**config.mk**
```make
export PLATFORM = ihp-sg13g2
export DESIGN_NAME = comma_align_ctrl
export DESIGN_NICKNAME = d
export VERILOG_FILES = /design/src/rtl/comma_align_ctrl.sv
export SDC_FILE = /design/constraint.sdc
export NUM_CORES = 1
export LEC_CHECK = 0
export BUFFER_PORTS_ARGS = -buffer_cell sg13g2_buf_2
export CAP_MARGIN = 20
export CORE_MARGIN = 22
export CORE_UTILIZATION = 30
export DETAILED_ROUTE_END_ITERATION = 12
export GPL_ROUTABILITY_DRIVEN = 1
export GPL_TIMING_DRIVEN = 0
export HOLD_SLACK_MARGIN = 0.15
export PLACE_DENSITY_LB_ADDON = 0.2
export SLEW_MARGIN = 10
export SYNTH_ARGS = -nofsm -noshare
export SYNTH_HDL_FRONTEND = slang
export SYNTH_SLANG_ARGS = --single-unit
```
**constraint.sdc**
```tcl
create_clock -name i_Clk -period 1.6 [get_ports i_Clk]
set_input_delay 0.08 -clock i_Clk [delete_from_list [all_inputs] [get_ports i_Clk]]
set_output_delay 0.08 -clock i_Clk [all_outputs]
set_load 0.02 [all_outputs]
```
**src/rtl/comma_align_ctrl.sv**
```systemverilog
// Comma word aligner: masked plus/minus comma search over all 10 bit offsets with hunt/verify/lock offset selection.
// Define COMMA_ALIGN_STATS_EN to add o_RealignCnt, a saturating count of LOCKED->HUNT transitions.
module comma_align_ctrl #(
    parameter int LOCK_CNT = 3,
    parameter int LOSS_CNT = 4
) (
    input  logic        i_Clk,
    input  logic        i_Rst,
    input  logic [9:0]  i_RawData,
    input  logic        i_RawVld,
    input  logic [9:0]  i_Mask,
    input  logic [9:0]  i_PComma,
    input  logic [9:0]  i_MComma,
    input  logic        i_PComAlignEn,
    input  logic        i_MComAlignEn,
    input  logic        i_AlignEn,
    input  logic        i_Resync,
    output logic [9:0]  o_AlignData,
    output logic        o_AlignVld,
    output logic        o_ComDet,
    output logic [3:0]  o_Offset,
`ifdef COMMA_ALIGN_STATS_EN
    output logic        o_Locked,
    output logic [15:0] o_RealignCnt
`else
    output logic        o_Locked
`endif
);

    typedef enum logic [1:0] {
        ST_HUNT   = 2'd0,
        ST_VERIFY = 2'd1,
        ST_LOCKED = 2'd2
    } state_t;

    localparam logic [4:0] LOCK_THR = 5'(LOCK_CNT);
    localparam logic [4:0] LOSS_THR = 5'(LOSS_CNT);

    function automatic logic [3:0] sat_inc4(input logic [3:0] v);
        return (v == 4'hF) ? v : v + 4'd1;
    endfunction

    function automatic logic comma_hit(input logic [9:0] cand, input logic [9:0] mask,
                                       input logic [9:0] pat, input logic en);
        return en && ((cand & mask) == (pat & mask));
    endfunction

    logic [9:0]  r_Prev;
    state_t      r_State;
    state_t      w_NextState;
    logic [3:0]  r_Offset;
    logic [3:0]  w_NextOffset;
    logic [3:0]  r_Cnt;
    logic [3:0]  w_NextCnt;
    logic [3:0]  r_ErrCnt;
    logic [3:0]  w_NextErr;
    logic [9:0]  r_AlignData_p1;
    logic        r_AlignVld_p1;
    logic        r_ComDet_p1;
    logic        r_Locked_p1;

    logic [19:0] w_Window;
    logic [9:0]  w_Cand [16];
    logic [15:0] w_Match;
    logic [3:0]  w_FirstHit;
    logic        w_AnyMatch;
    logic        w_MatchAtOff;
    logic        w_Advance;

    // p0: sliding window and comma compare at every offset; unused slots 10..15 stay zero
    assign w_Window = {i_RawData, r_Prev};

    always_comb begin
        w_Match = '0;
        for (int k = 0; k < 16; k++) begin
            w_Cand[k] = '0;
        end
        for (int k = 0; k < 10; k++) begin
            w_Cand[k]  = w_Window[k +: 10];
            w_Match[k] = comma_hit(w_Window[k +: 10], i_Mask, i_PComma, i_PComAlignEn)
                       | comma_hit(w_Window[k +: 10], i_Mask, i_MComma, i_MComAlignEn);
        end
    end

    always_comb begin
        w_FirstHit = 4'd0;
        for (int k = 9; k >= 0; k--) begin
            if (w_Match[k]) begin
                w_FirstHit = 4'(k);
            end
        end
    end

    assign w_AnyMatch   = |w_Match;
    assign w_MatchAtOff = w_Match[r_Offset];
    assign w_Advance    = i_RawVld & i_AlignEn;

    always_comb begin
        w_NextState  = r_State;
        w_NextOffset = r_Offset;
        w_NextCnt    = r_Cnt;
        w_NextErr    = r_ErrCnt;
        if (i_Resync) begin
            w_NextState = ST_HUNT;
            w_NextCnt   = 4'd0;
            w_NextErr   = 4'd0;
        end else if (w_Advance) begin
            case (r_State)
                ST_HUNT: begin
                    if (w_AnyMatch) begin
                        w_NextOffset = w_FirstHit;
                        if (LOCK_CNT == 1) begin
                            w_NextState = ST_LOCKED;
                            w_NextCnt   = 4'd0;
                        end else begin
                            w_NextState = ST_VERIFY;
                            w_NextCnt   = 4'd1;
                        end
                    end
                end
                ST_VERIFY: begin
                    if (w_MatchAtOff) begin
                        if (({1'b0, r_Cnt} + 5'd1) == LOCK_THR) begin
                            w_NextState = ST_LOCKED;
                            w_NextCnt   = 4'd0;
                        end else begin
                            w_NextCnt = sat_inc4(r_Cnt);
                        end
                    end else if (w_AnyMatch) begin
                        w_NextOffset = w_FirstHit;
                        w_NextCnt    = 4'd1;
                    end
                end
                ST_LOCKED: begin
                    // a comma at the locked offset forgives earlier foreign commas
                    if (w_MatchAtOff) begin
                        w_NextErr = 4'd0;
                    end else if (w_AnyMatch) begin
                        if (({1'b0, r_ErrCnt} + 5'd1) == LOSS_THR) begin
                            w_NextState = ST_HUNT;
                            w_NextErr   = 4'd0;
                        end else begin
                            w_NextErr = sat_inc4(r_ErrCnt);
                        end
                    end
                end
                default: begin
                    w_NextState = ST_HUNT;
                end
            endcase
        end
    end

    // p1: aligned word uses the offset in force before this cycle's update
    always_ff @(posedge i_Clk) begin
        if (i_Rst) begin
            r_Prev         <= '0;
            r_State        <= ST_HUNT;
            r_Offset       <= '0;
            r_Cnt          <= '0;
            r_ErrCnt       <= '0;
            r_AlignData_p1 <= '0;
            r_AlignVld_p1  <= 1'b0;
            r_ComDet_p1    <= 1'b0;
            r_Locked_p1    <= 1'b0;
        end else begin
            r_State       <= w_NextState;
            r_Offset      <= w_NextOffset;
            r_Cnt         <= w_NextCnt;
            r_ErrCnt      <= w_NextErr;
            r_Locked_p1   <= (w_NextState == ST_LOCKED);
            r_AlignVld_p1 <= i_RawVld;
            if (i_RawVld) begin
                r_Prev         <= i_RawData;
                r_AlignData_p1 <= w_Cand[r_Offset];
                r_ComDet_p1    <= w_MatchAtOff;
            end
        end
    end

`ifdef COMMA_ALIGN_STATS_EN
    logic [15:0] r_RealignCnt;

    always_ff @(posedge i_Clk) begin
        if (i_Rst) begin
            r_RealignCnt <= '0;
        end else if ((r_State == ST_LOCKED) && (w_NextState == ST_HUNT) && (r_RealignCnt != 16'hFFFF)) begin
            r_RealignCnt <= r_RealignCnt + 16'd1;
        end
    end

    assign o_RealignCnt = r_RealignCnt;
`endif

    assign o_AlignData = r_AlignData_p1;
    assign o_AlignVld  = r_AlignVld_p1;
    assign o_ComDet    = r_ComDet_p1;
    assign o_Offset    = r_Offset;
    assign o_Locked    = r_Locked_p1;

endmodule
```
# After elaboration in Yosys (flattened, before gate mapping)
# Index checks and enable logic that the tools add are counted.
# W data, S select, Z words.
[word_totals]
ff_bits = 37
latch_bits = 0
ramBits = 0
rom_bits = 0
inputBits = 47
out_inout_bits = 17
wordCells = 134
memories = 0
[op_classes]
addsub = 4
mul = 0
div_mod_pow = 0
n_lt_le_gt_ge = 2
eq_ne = 30
shifts = 0
mux = 36
bitwise = 25
reduce_logical = 28
[op_table]
columns = ["operator", "count"]
rows = [
  ["$eq A10 B10 Y1", 20],
  ["$and A10 B10 Y10", 12],
  ["$mux W4", 20],
  ["$bmux W10 S4", 1],
  ["$logic_and A1 B1 Y1", 20],
  ["$mux W10", 2],
  ["$mux W2", 8],
  ["$pmux W4 S2", 2],
  ["$add A4 B1 Y5 const B", 2],
  ["$or A1 B1 Y1", 10],
  ["$reduce_or A10 Y1", 1],
  ["$add A4 B1 Y4 const B", 2],
  ["$eq A4 B4 Y1 const B", 2],
  ["$reduce_and A4 Y1", 2],
  ["$pmux W2 S3", 1],
  ["$eq A5 B2 Y1 const B", 1],
  ["$eq A5 B3 Y1 const B", 1],
  ["$ge A5 B5 Y1 const B", 1],
  ["$lt A4 B5 Y1 const B", 1],
  ["$not A4 Y5", 1],
  ["$bmux W1 S4", 1],
  ["$eq A2 B2 Y1 const B", 2],
  ["$ne A4 B4 Y1 const B", 1],
  ["$reduce_bool A2 Y1", 2],
  ["other kinds (9)", 9],
]

# Logic depth before layout (Yosys ltp)
# Gate-level depths: netlist of run 1.
[depth]
word_depth = 17
depth_mapped = 12
mapped_depth_nobuf = 9

# Worst setup path after synthesis of run 1
# Ideal clock, no wire load.
[synth_timing]
path_kind = "register to register"
from = "register r_Prev[8]"
to = "register r_Offset[1] (netlist: o_Offset[1])"
setup_ns = 0.118
t_arrival_ns = 1.543
required_ns = 1.482
setup_slack_ns = -0.061
path_stages_with_launch = 13
n_path_buf = 3
period_less_slack_ns = 1.661
path_cell_list = "dfrbpq_1 buf_8 buf_16 xor2_1 a21oi_1 and4_2 a221oi_1 nor4_1 nor4_2 a21oi_1 or4_1 buf_2 mux2_1"
[synth_via]
elab_chain_len = 16
word_cells_on_any_way = 71
classes_between = "eq/ne: 19; mux: 14; bitwise: 18; reduce/logical: 20"
[synth_lines]
columns = ["element", "line_no", "rtl"]
rows = [
  ["start: declaration", "48", "logic [9:0] r_Prev;"],
  ["start signal: assignment", "174", "r_Prev <= i_RawData;"],
  ["$and A10 B10 Y10", "45", "return en && ((cand & mask) == (pat & mask));"],
  ["$eq A10 B10 Y1", "45", ""],
  ["$logic_and A1 B1 Y1", "45", ""],
  ["$or A1 B1 Y1", "81", "| comma_hit(w_Window[k +: 10], i_Mask, i_MComma, i_MComAlignEn);"],
  ["$mux W4 (9 in a row)", "88", "if (w_Match[k]) begin"],
  ["$mux W4", "110, 129", ""],
  ["$mux W4", "122", "if (w_MatchAtOff) begin"],
  ["$pmux W4 S2", "108", "case (r_State)"],
  ["end signal: assignment", "168", "r_Offset <= w_NextOffset;"],
  ["end: declaration", "51", "logic [3:0] r_Offset;"],
]
# Several ways; a longest one is shown, not always the timed one. The select of a mux whose other input is x is not followed.
# A chain may end at the register's enable or synchronous reset.

# Worst setup path after layout of run 1
[layout_timing]
from = "register r_Prev[9]"
to = "register r_Offset[3] (netlist: o_Offset[3])"
[layout_via]
elab_chain_len = 17
word_cells_on_any_way = 78
classes_between = "eq/ne: 21; mux: 15; bitwise: 20; reduce/logical: 22"
[layout_lines]
columns = ["element", "line_no"]
rows = [
  ["$and A10 B10 Y10", "45"],
  ["$eq A10 B10 Y1", "45"],
  ["$logic_and A1 B1 Y1", "45"],
  ["$or A1 B1 Y1", "81"],
  ["$mux W4 (10 in a row)", "88"],
  ["$mux W4", "110, 129"],
  ["$mux W4", "122"],
  ["$pmux W4 S2", "108"],
]
# Several ways; a longest one is shown, not always the timed one. The select of a mux whose other input is x is not followed.

==> flow_summary.yaml, run 1 <==
sta:
  min_period_ns: 2.05
  hold_viol: 0
  setup_viol: 16
  fin_crit_sh_pct: 128
  worst_slack_ns: -0.447
  rsz0062_at_grt: "yes"
  tightest_slew_ns: 0.371
  drv_fanout: 0
  fin_skew_ns: 0.00383
  max_freq_ghz: 0.488
  drv_slew: 0
  slew_headroom_pct: 85.2
drt:
  drc_errors: 0
  drt_iter0_drc: 562
  route.vias.total: 6419
  first_pass_iters: 4
  wl_microns: 36100
  wl_per_cell_microns: 38.5
  antenna_left: 0
  via_per_inst: 6.85
power:
  p_sw_share_pct: 28.5
  clock_power_share_pct: 20.7
  leakage_nw: 1540
  p_switching_uw: 945
  combPwrFrac_pct: 39.7
  p_int_mw: 2.37
  power_frac_seq_pct: 39.6
  total_power_mw: 3.32
  max-vdd-ir-drop_mv: 3.08
  powerDensity_mw_per_mm2: 250
clock_network:
  tritoncts: "done"
  root_buffer: "buf_8"
  cts_buffer_depth: 2
  numCtsBuffers: 9
  cts.sinks: 37
  cts_max_level: 3
  clk_latency_ns: 0.17
  clk_pin_slew_ns: 0.03
grt:
  antenna_found_initial: 0
  grt_pass1_wl_microns: 51300
  gr-usage-all-layers_pct: 8.46
  grt_max_degree: 9
  first_global_vias: 6201
  overflow: 0
worst_setup_path:
  critPathRequiredTime_ns: 1.65
  path_delay_family: "simple AND/OR/NAND/NOR gates"
  crit_path_end_kind: "register"
  cp_data_arrival_time_ns: 2.10
  worstSetupPathType: "register to register"
  cp-start-kind: "register"
  cp_common_cell: "buf_8"
  crit_chain: "buf_8, buf_16, buf_16, buf_8, xor2_1, a22oi_1, and2_1, a221oi_1, nor4_2, nor4_2, a21oi_2, or4_1, buf_8, mux2_1"
  cp_slowest_cell: "a221oi_1"
  crit_buf_inv: 5
  max_stage_delay_ns: 0.28
  worstPathMaxFanout: 6
final_layout:
  regArea_sq_mm: 0.00182
  multiInputGateArea_sq_mm: 0.00736
  fillers: 2386
  finalInstanceArea_sq_mm: 0.0133
  synthToLayoutAreaGrowth_pct: 19.0
  drive_above_1_share_pct: 17.7
  num_antenna_cells: 0
  nets: 983
synth:
  ys_seq_elements: 37
  synth-main-ff-cell: "dfrbpq_1"
  ys_types: 37
  netlist_area_sq_mm: 0.0112
  syn_inst: 746
  synthTopCellsByCount: "xor2_1 (200), a22oi_1 (88), nand2_1 (55)"
  avgSynthCellArea_sq_um: 15.0
  netlist.top_cell.by_area: "xor2_1"
  yosys_warnings: 1
  post-synth-top-count-cell: "xor2_1"
  synth_top_area_share_pct: 26.0
  synthTopCellsByArea: "xor2_1 (26%), dfrbpq_1 (16%), buf_8 (10%)"
  yosysSeqAreaShare_pct: 16.2
placed_design:
  gp_congestion: 0.480
  dp.final_hpwl_microns: 28300
  dpl-instance-area_sq_mm: 0.0122
  io_buffers: 25
floorplan:
  taps: 0
  design.die.area_sq_mm: 0.0561
  coreArea_sq_mm: 0.0364
  io_pins: 64
  die_y_microns: 237
  start_util_pct: 30.7
  die_w_microns: 237
  rows: 50
worst_hold_path:
  hold_path.class: "primary input to register"
job:
  maxCapViolCount: 0
outcome:
  failed_checks: "setup timing"
  status: "complete, but fails checks"
[timing repair]
action                                  in CTS  in global routing
endpoints found under the setup margin      25                 25
endpoints found under the hold margin        2                  0
setup buffers                               31                 10
hold buffers                                 2                  0
resized for setup                           68                 10
pin swaps                                   32                 16
[flip-flops by register name (all words and copies together) (netlist names)]
| register | count |
|---|---|
| o_AlignVld | 1 |
| r_Cnt | 4 |
| r_Prev | 10 |
| o_AlignData | 10 |
| o_Offset | 4 |
| o_Locked | 1 |
| r_ErrCnt | 4 |
| r_State | 2 |
| o_ComDet | 1 |
[path summary, 6_finish.rpt]
check                      start        endpoint  slack, ns  cells after the start
setup reg to reg       r_Prev[9]     o_Offset[3]      -0.45                     14
hold reg to reg   o_AlignData[9]  o_AlignData[9]       0.32                      2
setup / recovery       r_Prev[9]     o_Offset[3]      -0.45                     14
hold / removal             i_Rst        o_ComDet       0.16                      3
[worst reg2reg max path, stage by stage (launching register included)]
cell and delay [ns]:
dfrbpq_2 0.18, buf_8 0.09, buf_16 0.08, buf_16 0.07, buf_8 0.07, xor2_1 0.08, a22oi_1 0.08, and2_1 0.11
a221oi_1 0.28, nor4_2 0.11, nor4_2 0.20, a21oi_2 0.13, or4_1 0.21, buf_8 0.10, mux2_1 0.13
[through the flow]
| step | util (%) | TNS, ns | hold slack [ns] | instances | setup WS [ns] |
|---|---|---|---|---|---|
| global route | 36.5 | -7.34 | 0.173 | 937 | -0.540 |
| finish | 36.5 | -5.93 | 0.162 | 937 | -0.447 |
| detailed placement | 33.6 | -18.06 | 0.266 | 886 | -1.07 |
| floorplan | - | -0.123 | 0.190 | 782 | -0.0308 |
| CTS | 36.2 | -4.96 | 0.157 | 928 | -0.383 |
| global placement | 32.0 | -5.54 | 0.266 | 807 | -0.387 |
[area by class of cell]
type / instances / area share (%)
tie: 37 / 2.02
clock inverter: 3 / 0.123
multi-input combinational: 597 / 55.4
buffer: 92 / 14.3
sequential: 37 / 13.7
inverter: 16 / 0.710
timing repair buffer: 146 / 12.1
clock buffer: 9 / 1.60
[metal layers]
layer	track usage (%)	up-vias	wire [microns]
Metal1	-	2986	-
Metal2	20.7	3033	17200
Metal3	13.6	358	15900
Metal4	0.126	42	2450
Metal5	0.219	-	468
[cells in the final DEF, fill, tap and decap left out, types with 17 or more instances in the layout]
cell type,netlist,final
o21ai_1,22,22
buf_2,8,37
buf_1,20,111
nand2_1,55,53
a21oi_1,48,45
dfrbpq_1,37,31
buf_8,49,68
a221oi_1,25,25
inv_1,14,17
tiehi,1,37
mux2_1,25,25
a22oi_1,88,88
buf_16,10,17
and2_1,30,29
xor2_1,200,200
nor2_1,25,25
[cell families after synthesis]
family / share of synthesized area [%]
xor gates and xnor gates: 26.1
buffers and inverters: 18.3
muxes: 6.45
other: 0.0650
AOI/OAI and AO/OA: 17.7
and+or+nand+nor: 15.1
DFF: 16.2
[power groups by stage]
stage                     logic, mW  registers [mW]  clock network (mW)
after global routing           1.39            1.31               0.749
final                          1.32            1.31               0.687
after floorplan               0.860            1.33                   0
after CTS                      1.28            1.31               0.709
after detailed placement       1.18            1.32                   0
after global placement         1.12            1.32                   0
(Power assumes the default switching activity.)
==> inputs of run 2 (changes only) <==
- CAP_MARGIN: 20 -> not set
- REMOVE_ABC_BUFFERS: not set -> 1
- clock period: 1.6 -> 2.2 ns (I/O delays scaled with it)
==> run 2 against run 1 <==
The flow now finishes without violations; register-to-register slack improved by 0.57 ns; core utilization decreased by 5.3 points; clock power decreased by 26%; largest cell class unchanged; largest power group is now registers.
==> flow_summary.yaml, run 2 (synthesized netlist as in run 1, its figures left out) <==
final_layout:
  num_antenna_cells: 0
  fillers: 2519
  drive_above_1_share_pct: 13.4
  multiInputGateArea_sq_mm: 0.00732
  postLayoutCoreUtil_pct: 31.2
  nets: 931
  layout_commonest_cell: "xor2_1"
  regArea_sq_mm: 0.00181
  layoutNonFillerInstCount: 885
  synthToLayoutAreaGrowth_pct: 1.80
  final_cell_mix: "xor2_1 (200), buf_1 (92), a22oi_1 (88), buf_2 (83), nand2_1 (55)"
drt:
  drt_iter0_drc: 515
  first_pass_iters: 4
  antenna_left: 0
  drc_errors: 0
  wl_per_cell_microns: 37.3
  via_per_inst: 6.87
  wl_microns: 33000
  route.vias.total: 6076
grt:
  grt_max_degree: 9
  grt_pass1_wl_microns: 47700
  overflow: 0
  antenna_found_initial: 0
  gr-usage-all-layers_pct: 7.76
  first_global_vias: 5967
clock_network:
  tritoncts: "done"
  cts.sinks: 37
  numCtsBuffers: 9
  root_buffer: "buf_8"
  cts_buffer_depth: 2
  clk_latency_ns: 0.17
  cts_max_level: 3
  clk_pin_slew_ns: 0.03
placed_design:
  gp_congestion: 0.495
  io_buffers: 63
  dp_cells: 867
  post-place-ws_ns: -0.475
  dp.final_hpwl_microns: 25600
worst_setup_path:
  r2r_start: "r_Prev[7]"
  worstSetupPathType: "primary input to register"
  critPathLaunch: "i_RawData[2]"
  critPathRequiredTime_ns: 2.26
  worstPathMaxFanout: 8
  r2r_cells: 11
  cp_slowest_cell: "or4_1"
  r2r_slack_ns: 0.12
  cp_common_cell: "buf_2"
  crit_end: "o_Offset[2]"
  cp_data_arrival_time_ns: 2.16
  cp-start-kind: "primary input"
  max_stage_delay_ns: 0.28
  crit_chain: "buf_2, buf_2, buf_2, xor2_1, a22oi_1, and4_2, a221oi_1, nor4_1, nor4_2, a21oi_2, or4_1, mux2_1"
  crit_path_end_kind: "register"
  timing.rr.end: "o_Offset[2]"
sta:
  min_period_ns: 2.10
  drv_slew: 0
  worst_slack_ns: 0.0960
  tightest_slew_ns: 0.413
  slew_headroom_pct: 83.5
  hold_viol: 0
  drv_fanout: 0
  fin_crit_sh_pct: 95.6
  tns_ns: 0
  fin_skew_ns: 0.00525
  setup_viol: 0
  max_freq_ghz: 0.475
floorplan:
  io_pins: 64
  taps: 0
  design.die.area_sq_mm: 0.0561
  die_w_microns: 237
  rows: 50
  start_util_pct: 30.7
  die_y_microns: 237
  coreArea_sq_mm: 0.0364
power:
  p_int_mw: 1.57
  powerDensity_mw_per_mm2: 197
  p_switching_uw: 661
  max-vdd-ir-drop_mv: 2.66
  total_power_mw: 2.24
  combPwrFrac_pct: 34.4
  leakage_nw: 1600
  p_sw_share_pct: 29.5
  power_frac_seq_pct: 42.8
  clock_power_share_pct: 22.8
job:
  maxCapViolCount: 0
worst_hold_path:
  hold_path.class: "primary input to register"
  hold_depth: 3
outcome:
  status: "complete, no violations"
run 2: changes by cell type in the layout (fill, tap and decap cells not counted), moves of 2 or more:
cell	change
dfrbpq_2	-6
buf_16	-17
a21oi_2	-2
nand2_1	+2
buf_2	+46
buf_8	-53
buf_4	-9
a21oi_1	+2
nand2_2	-2
dfrbpq_1	+6
buf_1	-19
run 2: power groups by stage:
stage	Sequential, mW	Combinational, mW	Clock (mW)
floorplan	0.993	0.380	0
global placement	1.01	0.626	0
detailed placement	0.962	0.730	0
CTS	0.954	0.746	0.523
global route	0.959	0.828	0.557
finish	0.957	0.770	0.510
run 2: final cells by class:
cell class / instances / share of cell area [%]
multi-input cells: 597 / 64.4
flip-flops and latches: 37 / 15.9
repair buffers: 186 / 14.4
tie cells: 37 / 2.36
clock buffers: 9 / 1.87
inverters: 16 / 0.830
clock inverters: 3 / 0.144
run 2: critical path, delay by kind of cell:
family | cells | cell delay (ns)
AND/OR/NAND/NOR | 4 | 0.71
multiplexers | 1 | 0.17
AO/OA/AOI/OAI | 3 | 0.45
buffers and inverters | 3 | 0.57
XOR/XNOR | 1 | 0.15
run 2: routing by layer:
metal / GRT usage, % / up-vias / wire [microns]
Metal2: 18.7 / 2921 / 16000
Metal5: 0 / - / 7
Metal4: 0.277 / 2 / 2170
Metal3: 12.7 / 273 / 14900
Metal1: - / 2880 / -
run 2: worst min-delay path by stage:
stage / startpoint / to
after detailed placement: i_RawData[9] / r_Prev[9]
after global routing: i_RawData[2] / r_Prev[2]
after floorplan: i_Rst / r_Prev[0]
after CTS: i_RawData[2] / r_Prev[2]
final: i_RawData[2] / r_Prev[2]
after global placement: i_RawData[9] / r_Prev[9]
run 2: timing repair:
action / 4_1_cts / 5_1_grt
pin swaps: 1 / 5
hold buffers: 2 / 0
hold endpoints to repair: 2 / 0
gates resized for setup: 23 / 20
setup buffers: 2 / 6
setup endpoints to repair: 16 / 15
run 2: stage by stage:
step / hold slack (ns) / area [sq um]
after floorplan: 0.163 / 9480
after global placement: 0.292 / 10100
after detailed placement: 0.293 / 10900
after CTS: 0.154 / 11200
after global routing: 0.162 / 11400
final: 0.174 / 11400
==> inputs of run 3 (changes only) <==
- CORE_UTILIZATION: 30 -> 40
==> run 3 against run 2 <==
Worst setup slack got worse by 0.0075 ns; sequential power barely moved; final cell count rose by 0.56%; clock skew is 0.0018 ns higher; power increased by 0.75%; core utilization increased by 10 points; non-clock buffer count grew 5; critical path depth rose by 1; worst hold slack gained 0.026 ns; clock-buffer cell count unchanged; global-route usage rose by 1.7 points; largest cell class unchanged.
==> flow_summary.yaml, run 3 (synthesized netlist as in run 1, its figures left out) <==
placed_design:
  dp.final_hpwl_microns: 25000
  gp_congestion: 0.492
  io_buffers: 63
  dp_cells: 864
sta:
  min_period_ns: 2.11
  fin_skew_ns: 0.00705
  fin_crit_sh_pct: 96.0
  max_freq_ghz: 0.474
  hold_slack_ns: 0.200
  drv_slew: 0
  tightest_slew_ns: 0.348
  tns_ns: 0
  setup_viol: 0
  drv_fanout: 0
  slew_headroom_pct: 86.1
  hold_viol: 0
final_layout:
  drive_above_1_share_pct: 13.3
  layout_commonest_cell: "xor2_1"
  fillers: 1786
  layoutNonFillerInstCount: 890
  nets: 936
  final_cell_mix: "xor2_1 (200), buf_1 (102), a22oi_1 (88), buf_2 (76), nand2_1 (55)"
  num_antenna_cells: 0
  postLayoutCoreUtil_pct: 41.2
  synthToLayoutAreaGrowth_pct: 2.29
power:
  p_int_mw: 1.58
  p_switching_uw: 669
  powerDensity_mw_per_mm2: 197
  p_sw_share_pct: 29.7
  combPwrFrac_pct: 34.7
  clock_power_share_pct: 22.7
  total_power_mw: 2.25
  max-vdd-ir-drop_mv: 3.57
  leakage_nw: 1070
  power_frac_seq_pct: 42.6
grt:
  gr-usage-all-layers_pct: 9.47
  first_global_vias: 6096
  grt_max_degree: 9
  grt_pass1_wl_microns: 47400
  antenna_found_initial: 0
  overflow: 0
outcome:
  status: "complete, no violations"
floorplan:
  die_w_microns: 211
  io_pins: 64
  start_util_pct: 40.3
  rows: 44
  die_y_microns: 211
  taps: 0
  coreArea_sq_mm: 0.0277
  design.die.area_sq_mm: 0.0445
worst_setup_path:
  crit_chain: "buf_2, buf_1, buf_2, xor2_1, a22oi_1, and4_2, a221oi_1, nor4_1, nor4_2, buf_2, a21oi_2, or4_1, mux2_1"
  crit_buf_inv: 4
  critPathRequiredTime_ns: 2.26
  critPathLaunch: "i_RawData[2]"
  cp_slowest_cell: "or4_1"
  worstSetupPathType: "primary input to register"
  max_stage_delay_ns: 0.31
  cp-start-kind: "primary input"
  worstPathMaxFanout: 8
  cp_data_arrival_time_ns: 2.17
  cp_common_cell: "buf_2"
  r2r_start: "r_Prev[2]"
  path_delay_family: "buffers and inverters"
  crit_path_end_kind: "register"
job:
  maxCapViolCount: 0
clock_network:
  clk_latency_ns: 0.17
  numCtsBuffers: 9
  clk_pin_slew_ns: 0.03
  cts.sinks: 37
  tritoncts: "done"
  cts_max_level: 3
  root_buffer: "buf_8"
  cts_buffer_depth: 2
worst_hold_path:
  min_from: "i_RawData[5]"
  hold_path.class: "primary input to register"
drt:
  antenna_left: 0
  wl_per_cell_microns: 36.3
  via_per_inst: 7.19
  wl_microns: 32300
  drc_errors: 0
  route.vias.total: 6400
  drt_iter0_drc: 742
  first_pass_iters: 5
-- run 3: cell types whose count changed in the layout (fill, tap and decap cells not counted), sizes merged --
cell / before / now
buf: 193 / 198
-- run 3: path summary, 6_finish.rpt --
check	to	slack [ns]	cells past startpoint
min	r_Prev[5]	0.20	3
max	o_Offset[2]	0.09	13
max reg2reg	o_Offset[2]	0.09	11
min reg2reg	r_ErrCnt[1]	0.32	2
-- run 3: timing repair --
item | CTS | global route
pin swaps | 6 | 5
hold buffers | 2 | 0
gates resized for setup | 21 | 25
setup buffers | 10 | 6
hold endpoints to repair | 2 | 0
setup endpoints to repair | 16 | 16
-- run 3: stage by stage --
stage	area (sq um)	setup WS [ns]
2_1_floorplan	9480	0.212
3_3_place_gp	10100	-0.434
3_5_place_dp	10900	-0.643
4_1_cts	11300	0.00345
5_1_grt	11400	-0.0282
6_report	11400	0.0885
-- run 3: worst min-delay path, stage by stage --
cell,delay (ns)
buf_2,0.10
nand2_1,0.06
a21oi_1,0.06
-- run 3: power groups by stage --
stage,Clock (mW),Sequential [mW],Combinational [mW]
floorplan,0,0.993,0.380
global placement,0,1.00,0.608
detailed placement,0,0.962,0.724
CTS,0.523,0.957,0.748
global route,0.553,0.962,0.831
finish,0.513,0.960,0.781
-- run 3: layout make-up --
class                      count  area, sq um  area share [%]
clock buffer                   9          212            1.86
clock inverter                 3         16.3           0.143
inverter                      16         94.3           0.826
multi-input combinational    597         7320            64.1
sequential                    37         1820            15.9
tie                           37          269            2.35
timing repair buffer         191         1690            14.8
-- run 3: layer usage --
| layer | global-route usage, % | wire length [microns] | vias up |
|---|---|---|---|
| Metal5 | 0.117 | 208 | - |
| Metal4 | 2.30 | 4650 | 39 |
| Metal3 | 13.3 | 12900 | 529 |
| Metal2 | 23.6 | 14600 | 2944 |
| Metal1 | - | - | 2888 |
